--- config.mk ---
export PLATFORM = ihp-sg13g2
export DESIGN_NAME = nibble_serial_logic_unit_flat
export DESIGN_NICKNAME = d
export VERILOG_FILES = /design/src/rtl/nibble_serial_logic_unit_if.sv /design/src/rtl/nibble_serial_logic_unit.sv /design/src/flat_wrapper.sv
export SDC_FILE = /design/constraint.sdc
export NUM_CORES = 1
export LEC_CHECK = 0
export ABC_AREA = 1
export BUFFER_PORTS_ARGS = -buffer_cell sg13g2_buf_1
export CAP_MARGIN = 10
export CORE_ASPECT_RATIO = 0.5
export CORE_MARGIN = 20
export CORE_UTILIZATION = 40
export CTS_CLUSTER_DIAMETER = 120
export DETAILED_ROUTE_END_ITERATION = 8
export REMOVE_ABC_BUFFERS = 1
export SYNTH_ARGS = -nofsm -noshare
export SYNTH_HDL_FRONTEND = slang
export SYNTH_SLANG_ARGS = --single-unit
--- constraint.sdc ---
create_clock -name clk -period 1.5 [get_ports clk]
set_input_delay 0.15 -clock clk [delete_from_list [all_inputs] [get_ports clk]]
set_output_delay 0.15 -clock clk [all_outputs]
set_load 0.005 [all_outputs]
--- src/rtl/nibble_serial_logic_unit_if.sv ---
// Start/busy/done handshake and operand/result bus between the ALU control
// sequencer (master) and the nibble-serial logic unit (slave).
interface nibble_serial_logic_unit_if #(
  parameter int WIDTH = 32
);
  logic             start;
  logic [1:0]       op;
  logic [WIDTH-1:0] a;
  logic [WIDTH-1:0] b;
  logic             busy;
  logic             done;
  logic [WIDTH-1:0] out;
  logic             zero;

  modport master (
    output start, op, a, b,
    input  busy, done, out, zero
  );

  modport slave (
    input  start, op, a, b,
    output busy, done, out, zero
  );
endinterface

--- src/rtl/nibble_serial_logic_unit.sv ---
// Multi-cycle bitwise logic unit: latches operands and opcode, then computes
// the result one SLICE-bit slice per clock (LSB first) through a shared stage.
module nibble_serial_logic_unit #(
  parameter int WIDTH = 32,
  parameter int SLICE = 4
) (
  input logic                       clk,
  input logic                       rst_n,
  nibble_serial_logic_unit_if.slave bus
);

  localparam int NSLICE = WIDTH / SLICE;
  localparam int IDXW   = (NSLICE > 1) ? $clog2(NSLICE) : 1;
  localparam logic [IDXW-1:0] LAST_IDX = IDXW'(NSLICE - 1);

  typedef enum logic [1:0] {IDLE, RUN, DONE} state_e;
  typedef enum logic [1:0] {OP_AND, OP_OR, OP_XOR, OP_NOR} op_e;

  state_e           state_q, state_d;
  op_e              op_q, op_d;
  logic [WIDTH-1:0] a_q, a_d;
  logic [WIDTH-1:0] b_q, b_d;
  logic [WIDTH-1:0] out_q, out_d;
  logic [IDXW-1:0]  idx_q, idx_d;
  logic             zero_q, zero_d;
  logic             accept;

  // The single shared slice stage; NOR stays within the slice, no carries.
  function automatic logic [SLICE-1:0] slice_fn(op_e f, logic [SLICE-1:0] x,
                                                logic [SLICE-1:0] y);
    unique case (f)
      OP_AND:  return x & y;
      OP_OR:   return x | y;
      OP_XOR:  return x ^ y;
      default: return ~(x | y);
    endcase
  endfunction

  // Start is only honoured when no slices are in flight.
  assign accept = bus.start && (state_q == IDLE || state_q == DONE);

  always_comb begin
    // NOTE: every variable gets a default before any branch so that no path
    // leaves it unassigned and a latch is inferred.
    state_d = state_q;
    op_d    = op_q;
    a_d     = a_q;
    b_d     = b_q;
    out_d   = out_q;
    idx_d   = idx_q;
    zero_d  = zero_q;

    if (accept) begin
      state_d = RUN;
      op_d    = op_e'(bus.op);
      a_d     = bus.a;
      b_d     = bus.b;
      out_d   = '0;
      idx_d   = '0;
      zero_d  = 1'b0;
    end else begin
      unique case (state_q)
        RUN: begin
          out_d[idx_q*SLICE +: SLICE] = slice_fn(op_q, a_q[idx_q*SLICE +: SLICE],
                                                 b_q[idx_q*SLICE +: SLICE]);
          if (idx_q == LAST_IDX) begin
            state_d = DONE;
            zero_d  = (out_d == '0);
          end else begin
            idx_d = idx_q + 1'b1;
          end
        end
        DONE:    state_d = IDLE;
        default: ;
      endcase
    end
  end

  // NOTE: all state, including operand latches, is reset so that no partial
  // result or stale operand survives an asynchronous reset mid-operation.
  always_ff @(posedge clk or negedge rst_n) begin
    if (!rst_n) begin
      state_q <= IDLE;
      op_q    <= OP_AND;
      a_q     <= '0;
      b_q     <= '0;
      out_q   <= '0;
      idx_q   <= '0;
      zero_q  <= 1'b0;
    end else begin
      // NOTE: non-blocking assignments so every register samples the values
      // from before this edge regardless of statement order.
      state_q <= state_d;
      op_q    <= op_d;
      a_q     <= a_d;
      b_q     <= b_d;
      out_q   <= out_d;
      idx_q   <= idx_d;
      zero_q  <= zero_d;
    end
  end

  assign bus.busy = (state_q == RUN);
  assign bus.done = (state_q == DONE);
  assign bus.out  = out_q;
  assign bus.zero = zero_q;

endmodule

--- src/flat_wrapper.sv ---
// flat-port wrapper written by rule: the top's interface ports become plain ports
module nibble_serial_logic_unit_flat 
#(
  parameter int WIDTH = 32,
  parameter int SLICE = 4
)
  (clk, rst_n, bus_start, bus_op, bus_a, bus_b, bus_busy, bus_done, bus_out, bus_zero);
  nibble_serial_logic_unit_if #(.WIDTH(WIDTH)) bus_i ();
  input logic clk;
  input logic rst_n;
  input wire logic [$bits(bus_i.start)-1:0] bus_start;
  input wire logic [$bits(bus_i.op)-1:0] bus_op;
  input wire logic [$bits(bus_i.a)-1:0] bus_a;
  input wire logic [$bits(bus_i.b)-1:0] bus_b;
  output wire logic [$bits(bus_i.busy)-1:0] bus_busy;
  output wire logic [$bits(bus_i.done)-1:0] bus_done;
  output wire logic [$bits(bus_i.out)-1:0] bus_out;
  output wire logic [$bits(bus_i.zero)-1:0] bus_zero;
  assign bus_i.start = bus_start;
  assign bus_i.op = bus_op;
  assign bus_i.a = bus_a;
  assign bus_i.b = bus_b;
  assign bus_busy = bus_i.busy;
  assign bus_done = bus_i.done;
  assign bus_out = bus_i.out;
  assign bus_zero = bus_i.zero;
  nibble_serial_logic_unit #(.WIDTH(WIDTH), .SLICE(SLICE)) u_core (.clk(clk), .rst_n(rst_n), .bus(bus_i));
endmodule
# [After elaboration in Yosys (flattened, before gate mapping)]
# Cells that the tools add are included.
[totals] output_inout_bits=35 inputBits=69 rom_bits=0 wordCells=50 memories=0 reg_bits=104 latch_bits=0 ramBits=0
[classes] n_shift=4 eq_ne=7 magnitude_cmp=0 n_mux=15 multipliers=0 n_div=0 bitwise_logic=4 n_addsub=2 reduce_logical=11
[ops] op="$mux W32" n=2
[ops] op="$shiftx A32 B6 Y4" n=2
[ops] op="$neg A5 Y34" n=1
[ops] op="$shift A4 B34 Y32 const A" n=1
[ops] op="$shiftx A4 B34 Y32" n=1
[ops] op="$bwmux W32" n=1
[ops] op="$logic_not A32 Y1" n=1
[ops] op="$pmux W4 S3" n=1
[ops] op="$mux W3" n=3
[ops] op="$mux W4" n=2
[ops] op="$reduce_and A2 Y1" n=3
[ops] op="$and A4 B4 Y4" n=1
[ops] op="$eq A2 B1 Y1 const B" n=2
[ops] op="$eq A2 B2 Y1 const B" n=2
[ops] op="$logic_not A2 Y1" n=2
[ops] op="$mux W2" n=2
[ops] op="$not A4 Y4" n=1
[ops] op="$or A4 B4 Y4" n=1
[ops] op="$pmux W2 S2" n=1
[ops] op="$reduce_bool A2 Y1" n=2
[ops] op="$xor A4 B4 Y4" n=1
[ops] op="$add A3 B1 Y3 const B" n=1
[ops] op="$eq A3 B3 Y1 const B" n=1
[ops] op="$mux W1" n=3
[ops] op="5 further kinds" n=5

# [Depth between registers and ports, before layout]
# Gate-level depths: netlist (run 1).
[logic_depth] depth_word=12 mapped_depth=21 depth_no_buf=20

# [Worst setup path before layout (run 1)]
# OpenSTA, ideal clock, no wires.
[synth_path] path_kind="register to register" from="reg u_core.idx_q[0]" to="reg u_core.zero_q, in the netlist u_core.bus.zero" t_required_ns=1.382 path_stages_with_launch=20 path_buffers=3 path_slack_ns=-0.062 synth_period_minus_slack_ns=1.562 setup_ns=0.118 arrival_time_ns=1.444 cell_sequence="dfrbpq_1 -> buf_16 -> nor2_2 -> buf_8 -> a21oi_2 -> nor2b_1 -> nor2_2 -> nand2_1 -> nand2_1 -> nand3_1 -> buf_2 -> nand2_2 -> nand2_1 -> o21ai_1 -> nand2_1 -> nor2_2 -> nand2_2 -> nor2_2 -> nand2_2 -> nand2_2"
[synth_via] elab_chain_cells=12 elab_cells_between_ends=20 classes_between="add/sub: 1; eq/ne: 1; shift: 4; mux: 7; bitwise: 4; reduce/logical: 3"
[synth_lines] item="from (decl)" line="nibble_serial_logic_unit.sv:24" source="logic [IDXW-1:0] idx_q, idx_d;"
[synth_lines] item="from (signal assigned)" line="nibble_serial_logic_unit.sv:98" source="idx_q <= idx_d;"
[synth_lines] item="$shiftx A32 B6 Y4, on equally long branches" line="nibble_serial_logic_unit.sv:64, nibble_serial_logic_unit.sv:65"
[synth_lines] item="$or A4 B4 Y4" line="nibble_serial_logic_unit.sv:33, nibble_serial_logic_unit.sv:35"
[synth_lines] item="$not A4 Y4" line="nibble_serial_logic_unit.sv:35" source="default: return ~(x | y);"
[synth_lines] item="$pmux W4 S3" line="nibble_serial_logic_unit.sv:31" source="unique case (f)"
[synth_lines] item="$mux W4" line="nibble_serial_logic_unit.sv:62" source="unique case (state_q)"
[synth_lines] item="$mux W4" line="nibble_serial_logic_unit.sv:53" source="if (accept) begin"
[synth_lines] item="$shiftx A4 B34 Y32" line="nibble_serial_logic_unit.sv:64" source="out_d[idx_q*SLICE +: SLICE] = slice_fn(op_q, a_q[idx_q*SLICE +: SLICE],"
[synth_lines] item="$bwmux W32" line="nibble_serial_logic_unit.sv:64"
[synth_lines] item="$logic_not A32 Y1" line="nibble_serial_logic_unit.sv:68" source="zero_d = (out_d == '0);"
[synth_lines] item="$mux W1" line="nibble_serial_logic_unit.sv:66" source="if (idx_q == LAST_IDX) begin"
[synth_lines] item="$mux W1" line="nibble_serial_logic_unit.sv:62"
[synth_lines] item="$mux W1" line="nibble_serial_logic_unit.sv:53"
[synth_lines] item="to (signal assigned)" line="nibble_serial_logic_unit.sv:99" source="zero_q <= zero_d;"
[synth_lines] item="to (decl)" line="nibble_serial_logic_unit.sv:25" source="logic zero_q, zero_d;"
# Several ways; a longest one is shown, not always the timed one. The select of a mux whose other input is x is not followed.
# A chain may end at the register's enable or synchronous reset.

# [Final worst setup path (run 1)]
# Ends and elaborated chain as after synthesis.

==> metrics, run 1 <==
status=complete, but fails checks; failing checks=fanout limit, setup timing; num rows=29; CP max FO=6; final worst slack=-0.331 ns; setup violators final=32; library cells used by synthesis=24; Core ar.=between 20000 and 25000 um^2; largest net degree at the start of global routing=17; mux contribution to synthesized area=around 10%; Iteration-0 DRC Markers=295; count of final hold-check violations=0; xor/xnor share of the synthesized area=0%; design area=between 10000 and 15000 um^2; largest family of logic cells by synthesized area=simple AND/OR/NAND/NOR gates; Worst-Margin Slew=0.270 ns; clock latency at the later pin of the worst-skew pair=roughly 0.3 ns; synth cell count leaders=152 x nand2_1, 104 x dfrbpq_1, 59 x mux2_1, 59 x nand3_1, 56 x o21ai_1; Die X=between 200 and 300 um; RR Startpoint=u_core.idx_q[0]$_DFFE_PN0P_; Arr. time, crit path=approximately 2 ns; post-route non-filler standard cell count=960; minimum clock period=around 1.8 ns; Die Footprint=between 40000 and 50000 um^2; WL final=approximately 24000 um; most area-hungry cell type in the Yosys netlist=dfrbpq_1; Synth top area share=slightly below 50%; r2r setup slk=-0.33 ns; clk root buf=buf_8; number of buffers created by CTS=17; Critical Path RT=about 1.7 ns; Cell Area, Synth=10400 um^2; Worst Min Path Start=bus_a[11]; antenna violations before repair=0; IO Port Bufs=around 100; most frequent cell after synthesis=nand2_1; clk_skew=between 0.003 and 0.004 ns; startpoint types=register; die height=~150 um; Max H-tree Level=4; diodes inserted=0; prevailing post-synth register cell=dfrbpq_1; yosys warns=1; Vias=between 5000 and 6000; antenna-violating nets left=0; grt ovf=0; Hold Crit Class=primary input to register; max_slew headroom=about 90%; number of iterations in the first detailed-routing pass=5; DRC=0; first-pass GRT wire length=approximately 37000 um; complex-gate fraction of the synthesized area=~7%; Post-Synthesis Cells=roughly 660; CP max stage cell=dfrbpq_2; via density per instance=between 5 and 6; Worst Setup EP=u_core.bus.zero$_DFFE_PN0P_; vias in the first global route=about 5500; share of layout cells above drive strength 1=between 20% and 30%; Clock Sinks=~100; Initial Utilization=around two fifths; tap cells=0; R2R Path End=u_core.bus.zero$_DFFE_PN0P_; crit path cell chain=nor2_2, buf_8, nand2_2, nand3_1, nor2_2, buf_1, nor2_2, nand2_2, nand2_2, nand3_1, buf_1, nand3_1, nand2_1, nor2_1, nand2_1, nor2_1, nand2_1, nor2b_2, nand2_2, nand2_2; Max Freq=546 MHz; WL per Instance=between 20 and 25 um; Syn Area/Cell=15.7 um^2; max-cap check violation count=0; P&R area growth vs syn=31.9%; Clock Pin Slew Worst Setup and Hold Paths=0.03 ns; Fin Hold WS=0.0224 ns; GP Congestion=around 0.48; Tot GR Track Use=under 10%; number of synthesized register bits=104; CP Capture Type=register; Nets=around 1000; CP most frequent cell=nand2_2; crit share post-route=122%; synth top area cells=dfrbpq_1 49%, nand2_1 11%, mux2_1 10%, nand3_1 5.2%, o21ai_1 4.9%; Worst Setup SP=u_core.idx_q[0]$_DFFE_PN0P_; Setup CP Type=register to register; max incr delay on CP=between 0.2 and 0.25 ns; placed inst area=approximately 12000 um^2; Final HPWL DP=18700 um; CTS tree=built; Max Transition Viols Final=0; RSZ-0062 raised after global routing=true; Worst Reg-to-Reg Cells=20; Max Root-Sink Buffers=2; Cells after DPL=approximately 900; register area share after synthesis=just under 50%; pins over their fanout limit=1; Filler Cell Count=1413; # IOs=around 100; area share of and/or/nand/nor cells after synthesis=between 20% and 30%
## timing repair
item | in CTS | in global routing
hold buffers | 1 | 0
setup buffers | 10 | 32
hold endpoints to repair | 1 | 0
pin swaps | 22 | 47
endpoints found under the setup margin | 33 | 33
resized for setup | 43 | 74
## placed cells by master (no fill, tap or decap), drive strengths merged, types with 12 or more instances in the layout
cell    netlist  routed
a21oi        22      22
buf          27     316
dfrbpq      104     104
inv          47      55
mux2         59      59
nand2       184     184
nand2b       12      12
nand3        59      59
nor2         59      59
nor2b        27      27
o21ai        56      56
## critical path: cells and delay by family, from the launching register on
kind / cells / cell delay, ns
buffers and inverters: 3 / 0.32
flip-flops: 1 / 0.24
AND/OR/NAND/NOR: 17 / 1.15
## flip-flops by register name, indices dropped and copies added, names as in the netlist
register         count
u_core.op_q          2
u_core.b_q          32
u_core.bus.out      32
u_core.bus.zero      1
u_core.a_q          32
u_core.idx_q         3
u_core.state_q       2
## cells by family (layout without fill, tap and decap cells)
kind of cell | Yosys count | count (layout)
mux | 59 | 59
flops | 104 | 104
simple gates | 347 | 347
compound gates | 78 | 78
buf+inv | 74 | 372
## cell type report
cell class	instances	area [um^2]	share of cell area [%]
Sequential cell	104	5100	37.2
Multi-Input combinational cell	484	5010	36.6
Timing Repair Buffer	300	2520	18.4
Clock buffer	17	749	5.47
Inverter	47	274	2.00
Clock inverter	8	43.5	0.318
## routing by layer
| layer | GRT usage (%) | wire length [um] |
|---|---|---|
| Metal3 | 11.4 | 9400 |
| Metal4 | 0.0956 | 862 |
| Metal2 | 20.0 | 13600 |
| Metal5 | 0 | 32 |
## how the worst min path moves through the flow
stage,endpoint,slack (ns),cells after the start
2_1_floorplan,u_core.a_q[0]$_DFFE_PN0P_,0.25,0
3_3_place_gp,u_core.bus.out[30]$_DFFE_PN0P_,0.29,2
3_5_place_dp,u_core.bus.out[6]$_DFFE_PN0P_,0.30,2
4_1_cts,u_core.b_q[8]$_DFFE_PN0P_,0.001,3
5_1_grt,u_core.b_q[8]$_DFFE_PN0P_,0.008,3
6_report,u_core.a_q[11]$_DFFE_PN0P_,0.02,3
## through the flow
step,TNS (ns),util (%),worst slack (ns)
finish,-2.94,54.9,-0.331
floorplan,-158.23,-,-2.26
global placement,-2.90,48.7,-0.339
global route,-6.14,54.9,-0.409
detailed placement,-4.83,48.7,-0.417
CTS,-2.27,53.1,-0.230
Power of run 1 is left out: the tool's default activity adds up to more than one toggle a clock period on the data nets, which glitch-free logic cannot reach.
==> inputs of run 2 (changes only) <==
- RECOVER_POWER: default -> 25
==> run 2 against run 1 <==
- the flow still finishes with violations (fanout limit, setup timing)
- critical path depth unchanged
- clock skew is essentially flat
- register-to-register slack about the same
- setup slack better by 0.0095 ns
- die area is the same
- core utilization fell by 0.15 points
- first-iteration DRC count shrank 5.4%
- sequential share of layout area increased by 0.099 points
- wire length unchanged
- fmax up 0.52%
- critical endpoint unchanged
==> metrics, run 2 (synthesis results as in run 1) <==
status=complete, but fails checks; failing checks=fanout limit, setup timing; WL final=23900 um (unchanged); pins over their fanout limit=1 (unchanged); Nets=1023 (unchanged); antenna-violating nets left=0 (unchanged); share of layout cells above drive strength 1=20.8% (-0.42 points); Cells after DPL=901 (unchanged); GR Util Metal4=0.0956% (unchanged); clk root buf=buf_8; Clock Pin Slew Worst Setup and Hold Paths=0.03 ns (about the same); DRC=0 (unchanged); startpoint types=register; clk_skew=0.00313 ns (-0.0000600 ns); R2R Path End=u_core.bus.zero$_DFFE_PN0P_; diodes inserted=0 (unchanged); WL per Instance=24.8 um (unchanged); Tot GR Track Use=7.63% (unchanged); Initial Utilization=41.6% (unchanged); RSZ-0062 raised after global routing=true; Clock Sinks=104 (unchanged); die height=154 um (unchanged); clock latency at the later pin of the worst-skew pair=0.30 ns (about the same); Hold Crit Class=primary input to register; Worst Min Path Start=bus_b[8]; Worst Setup SP=u_core.idx_q[0]$_DFFE_PN0P_; most frequent cells in the layout=259 x buf_1, 102 x dfrbpq_1, 96 x nand2_1; CP Capture Type=register; Arr. time, crit path=2.00 ns (about the same); # IOs=104 (unchanged); vias in the first global route=5482 (unchanged); P&R area growth vs syn=31.5%; Max Root-Sink Buffers=2 (unchanged); first-pass GRT wire length=36900 um (unchanged); Critical Path RT=1.68 ns (about the same); RR Startpoint=u_core.idx_q[0]$_DFFE_PN0P_; Max Freq=549 MHz (+0.52%); Setup CP Type=register to register; max_slew headroom=89.2% (about the same); Iteration-0 DRC Markers=279 (-5.4%); Vias=5349 (+0.24%); grt ovf=0 (unchanged); r2r setup slk=-0.32 ns (about the same); number of iterations in the first detailed-routing pass=5 (unchanged); Fin Hold WS=0.0218 ns (-0.000559 ns); most common cell after layout, fill and taps aside=buf_1; Die X=268 um (unchanged); largest net degree at the start of global routing=17 (unchanged); Final HPWL DP=18700 um (unchanged); Worst Reg-to-Reg Cells=20 (unchanged); antenna violations before repair=0 (unchanged); Die Footprint=41200 um^2 (unchanged); tap cells=0 (unchanged); CTS tree=built; crit share post-route=121% (-0.63 points); final worst slack=-0.321 ns (+0.00949 ns); Hold Crit Endpoint=u_core.b_q[8]$_DFFE_PN0P_; post-route non-filler standard cell count=960 (unchanged); Max H-tree Level=4 (unchanged); Max Transition Viols Final=0 (unchanged); Worst-Margin Slew=0.270 ns (-0.000414 ns); design area=13700 um^2 (-0.27%); setup violators final=32 (unchanged); num rows=29 (unchanged); Metal2 Use GR=20.0% (unchanged); Most Used Layer, Global Route=Metal2; IO Port Bufs=103 (unchanged); via density per instance=5.57 (+0.24%); CP max FO=6 (unchanged); final core occ=54.8% (-0.15 points); minimum clock period=1.82 ns (-0.00949 ns); placed inst area=12100 um^2 (unchanged); max-cap check violation count=0 (unchanged); GP Congestion=0.478 (unchanged); grt Metal3 use=11.4% (unchanged); Min-Delay Path Depth=3 (unchanged); Core ar.=24900 um^2 (unchanged); number of buffers created by CTS=17 (unchanged); count of final hold-check violations=0 (unchanged)
[run 2: cell types whose count changed in the layout (fill, tap and decap cells not counted)]
cell / before / now
buf_1: 255 / 259
buf_2: 26 / 24
buf_8: 15 / 13
[run 2: final cells by class]
class                           count  area, um^2
Fill cell                        1417       11300
Sequential cell                   104        5100
Inverter                           47         274
Timing Repair Buffer              300        2490
Clock buffer                       17         749
Multi-Input combinational cell    484        5010
Clock inverter                      8        43.5
[run 2: what timing repair did]
| action | CTS | global route |
|---|---|---|
| hold endpoints to repair | 1 | 0 |
| pin swaps | 22 | 47 |
| setup endpoints to repair | 33 | 33 |
| resized for setup | 43 | 74 |
| setup buffers | 10 | 32 |
| hold buffers | 1 | 0 |
| gates cloned | 0 | 0 |
[run 2: critical path: stages (launching register included)]
cell and delay [ns]:
dfrbpq_2 0.24, nor2_2 0.16, buf_8 0.12, nand2_2 0.04, nand3_1 0.06, nor2_2 0.05, buf_1 0.07, nor2_2 0.05
nand2_2 0.06, nand2_2 0.05, nand3_1 0.15, buf_1 0.12, nand3_1 0.05, nand2_1 0.07, nor2_1 0.07, nand2_1 0.05
nor2_1 0.07, nand2_1 0.07, nor2b_2 0.06, nand2_2 0.05, nand2_2 0.03
[run 2: how the worst max path moves through the flow]
stage                                     to  cells after the start  slack [ns]
5_1_grt          u_core.bus.zero$_DFFE_PN0P_                     19       -0.41
4_1_cts          u_core.bus.zero$_DFFE_PN0P_                     19       -0.23
6_report         u_core.bus.zero$_DFFE_PN0P_                     20       -0.32
3_3_place_gp     u_core.bus.zero$_DFFE_PN0P_                     19       -0.34
3_5_place_dp     u_core.bus.zero$_DFFE_PN0P_                     19       -0.42
2_1_floorplan  u_core.bus.out[0]$_DFFE_PN0P_                      4       -2.26
[run 2: metrics by stage]
stage	setup TNS, ns	setup WS (ns)
after floorplan	-158.23	-2.26
after global placement	-2.90	-0.339
after detailed placement	-4.83	-0.417
after CTS	-2.27	-0.230
after global routing	-6.14	-0.409
final	-2.92	-0.321
[run 2: metal layers]
metal	share of wire (%)	wire, um
Metal2	57	13600
Metal3	40	9440
Metal4	3.5	827
Metal5	0.084	20
Power of run 2 is left out for the same reason.
==> inputs of run 3 (changes only) <==
- CORE_ASPECT_RATIO: 0.5 -> default
- CORE_MARGIN: 20 -> 30
==> run 3 against run 2 <==
- non-clock buffer count up 18
- sequential share of layout area down 0.81 points
- critical endpoint unchanged
- wire length up 2.4%
- final cell count up 1.9%
- the run still ends with fanout limit, setup timing unresolved
- register-to-register slack better by 0.03 ns
- clock-buffer cell count unchanged
==> metrics, run 3 (synthesis results as in run 1) <==
P&R area growth vs syn=34.4%; Max H-tree Level=4 (unchanged); GP Congestion=0.518 (+8.5%); crit share post-route=119% (-2.0 points); clk root buf=buf_8; tap cells=0 (unchanged); Max Root-Sink Buffers=2 (unchanged); Worst-Margin Slew=0.267 ns (-0.00316 ns); Iteration-0 DRC Markers=240 (-14%); final core occ=54.7% (-0.081 points); # IOs=104 (unchanged); WL final=24400 um (+2.4%); Hold Crit Class=primary input to register; diodes inserted=0 (unchanged); Pwr per Cell Area=~1100 nW/um^2; r2r setup slk=-0.29 ns (+0.03 ns); Vias=5282 (-1.3%); most frequent cells in the layout=230 x buf_1, 132 x nand2_1, 102 x dfrbpq_1; largest net degree at the start of global routing=17 (unchanged); Flop pwr share=41.0%; sw frac=around 33%; vias in the first global route=5346 (-2.5%); LEAKAGE=between 800 and 900 nW; minimum clock period=1.79 ns (-0.0306 ns); RSZ-0062 raised after global routing=true; status=complete, but fails checks; DRC=0 (unchanged); Combinational Power Share=between 40 and 50%; Max Transition Viols Final=0 (unchanged); Die X=221 um (-17%); Cell Int Power=10.2 mW; Place WS=-0.349 ns (+0.0682 ns); Clock Sinks=104 (unchanged); num rows=42 (+45%); Psw=4.94 mW; via density per instance=5.40 (-3.1%); CP Capture Type=register; Max Freq=559 MHz (+1.7%); clock share of power=between 10% and 20%; Core ar.=25500 um^2 (+2.4%); Critical Path RT=1.68 ns (about the same); WL per Instance=25.0 um (+0.51%); first-pass GRT wire length=36000 um (-2.5%); IO Port Bufs=103 (unchanged); die height=221 um (+44%); TNS Setup=-3.30 ns (-0.384 ns); number of buffers created by CTS=17 (unchanged); Arr. time, crit path=1.97 ns (-0.03 ns); antenna violations before repair=0 (unchanged); startpoint types=register; Die Footprint=48900 um^2 (+19%); final worst slack=-0.291 ns (+0.0306 ns); number of iterations in the first detailed-routing pass=4 (-1); max_slew headroom=89.4% (+0.13 points); clock latency at the later pin of the worst-skew pair=0.31 ns (about the same); count of final hold-check violations=0 (unchanged); Nets=1041 (+1.8%); CP max FO=8 (+2); CTS tree=built; Max rail drop VDD=65.6 mV; clk_skew=0.0276 ns (+0.0245 ns); grt ovf=0 (unchanged); most common cell after layout, fill and taps aside=buf_1; Tot GR Track Use=6.53% (-1.1 points); antenna-violating nets left=0 (unchanged); Setup CP Type=register to register; max-cap check violation count=0 (unchanged); Clock Pin Slew Worst Setup and Hold Paths=0.03 ns (about the same); failing checks=fanout limit, setup timing; pins over their fanout limit=1 (unchanged); Initial Utilization=40.7% (-0.96 points); Final HPWL DP=18900 um (+1.1%); setup violators final=32 (unchanged); share of layout cells above drive strength 1=14.4% (-6.4 points)
[run 3: changes by cell type in the layout (fill, tap and decap cells not counted), sizes merged]
cell / change
dlygate4sd3: +54
buf: -36
[run 3: worst paths after layout]
| path | from | to | depth (start not counted) |
|---|---|---|---|
| max | u_core.idx_q[1]$_DFFE_PN0P_ | u_core.bus.zero$_DFFE_PN0P_ | 18 |
| min | bus_op[1] | u_core.op_q[1]$_DFFE_PN0P_ | 3 |
| max reg2reg | u_core.idx_q[1]$_DFFE_PN0P_ | u_core.bus.zero$_DFFE_PN0P_ | 18 |
| min reg2reg | u_core.bus.out[24]$_DFFE_PN0P_ | u_core.bus.out[24]$_DFFE_PN0P_ | 2 |
| max in group asynchronous | rst_n | u_core.bus.out[18]$_DFFE_PN0P_ | 3 |
| min in group asynchronous | rst_n | u_core.b_q[3]$_DFFE_PN0P_ | 2 |
[run 3: layer usage]
metal	GRT usage, %	routed length (um)
Metal3	10.8	10800
Metal2	15.8	13200
Metal4	0	460
Metal5	0	0
[run 3: metrics by stage]
step	power [mW]	cell area [um^2]	std cells	hold WS, ns
after floorplan	9.90	10000	635	0.247
after detailed placement	12.1	11900	881	0.294
final	15.1	14000	978	0.0322
after global placement	12.1	11900	881	0.288
after global routing	16.2	14000	978	0.00684
after CTS	14.9	13100	925	0.00143
[run 3: what timing repair did]
action | CTS | global route
hold buffers | 7 | 48
gates resized for setup | 28 | 21
setup buffers | 13 | 5
hold endpoints to repair | 7 | 48
endpoints found under the setup margin | 33 | 33
pin swaps | 9 | 20
gates cloned | 0 | 0
[run 3: power groups by stage]
stage | combinational (mW) | clock [mW] | sequential [mW]
after floorplan | 3.80 | 0 | 6.10
after global placement | 5.84 | 0 | 6.23
after detailed placement | 5.88 | 0 | 6.23
after CTS | 6.19 | 2.47 | 6.21
after global routing | 7.25 | 2.59 | 6.32
final | 6.49 | 2.43 | 6.20
[run 3: layout make-up]
type / count / area (um^2)
sequential: 104 / 5100
clock inverter: 8 / 43.5
clock buffer: 17 / 749
inverter: 47 / 270
multi-input combinational: 484 / 4820
timing repair buffer: 318 / 2980
fill: 1448 / 11600
[run 3: critical path, stage by stage (launching register included)]
cell and delay [ns]:
dfrbpq_2 0.23, buf_2 0.11, nor2_2 0.18, nand2_2 0.10
nand3_1 0.06, nor2b_1 0.05, nor2_2 0.07, nand2_2 0.05
nand2_2 0.04, nand3_1 0.15, nand2_2 0.16, nand2_2 0.07
o21ai_1 0.07, nand2_2 0.08, nor2b_2 0.06, nand2_2 0.06
nor2_2 0.06, nand2_2 0.05, nand2_2 0.03
Power figures use the tool's default switching activity.
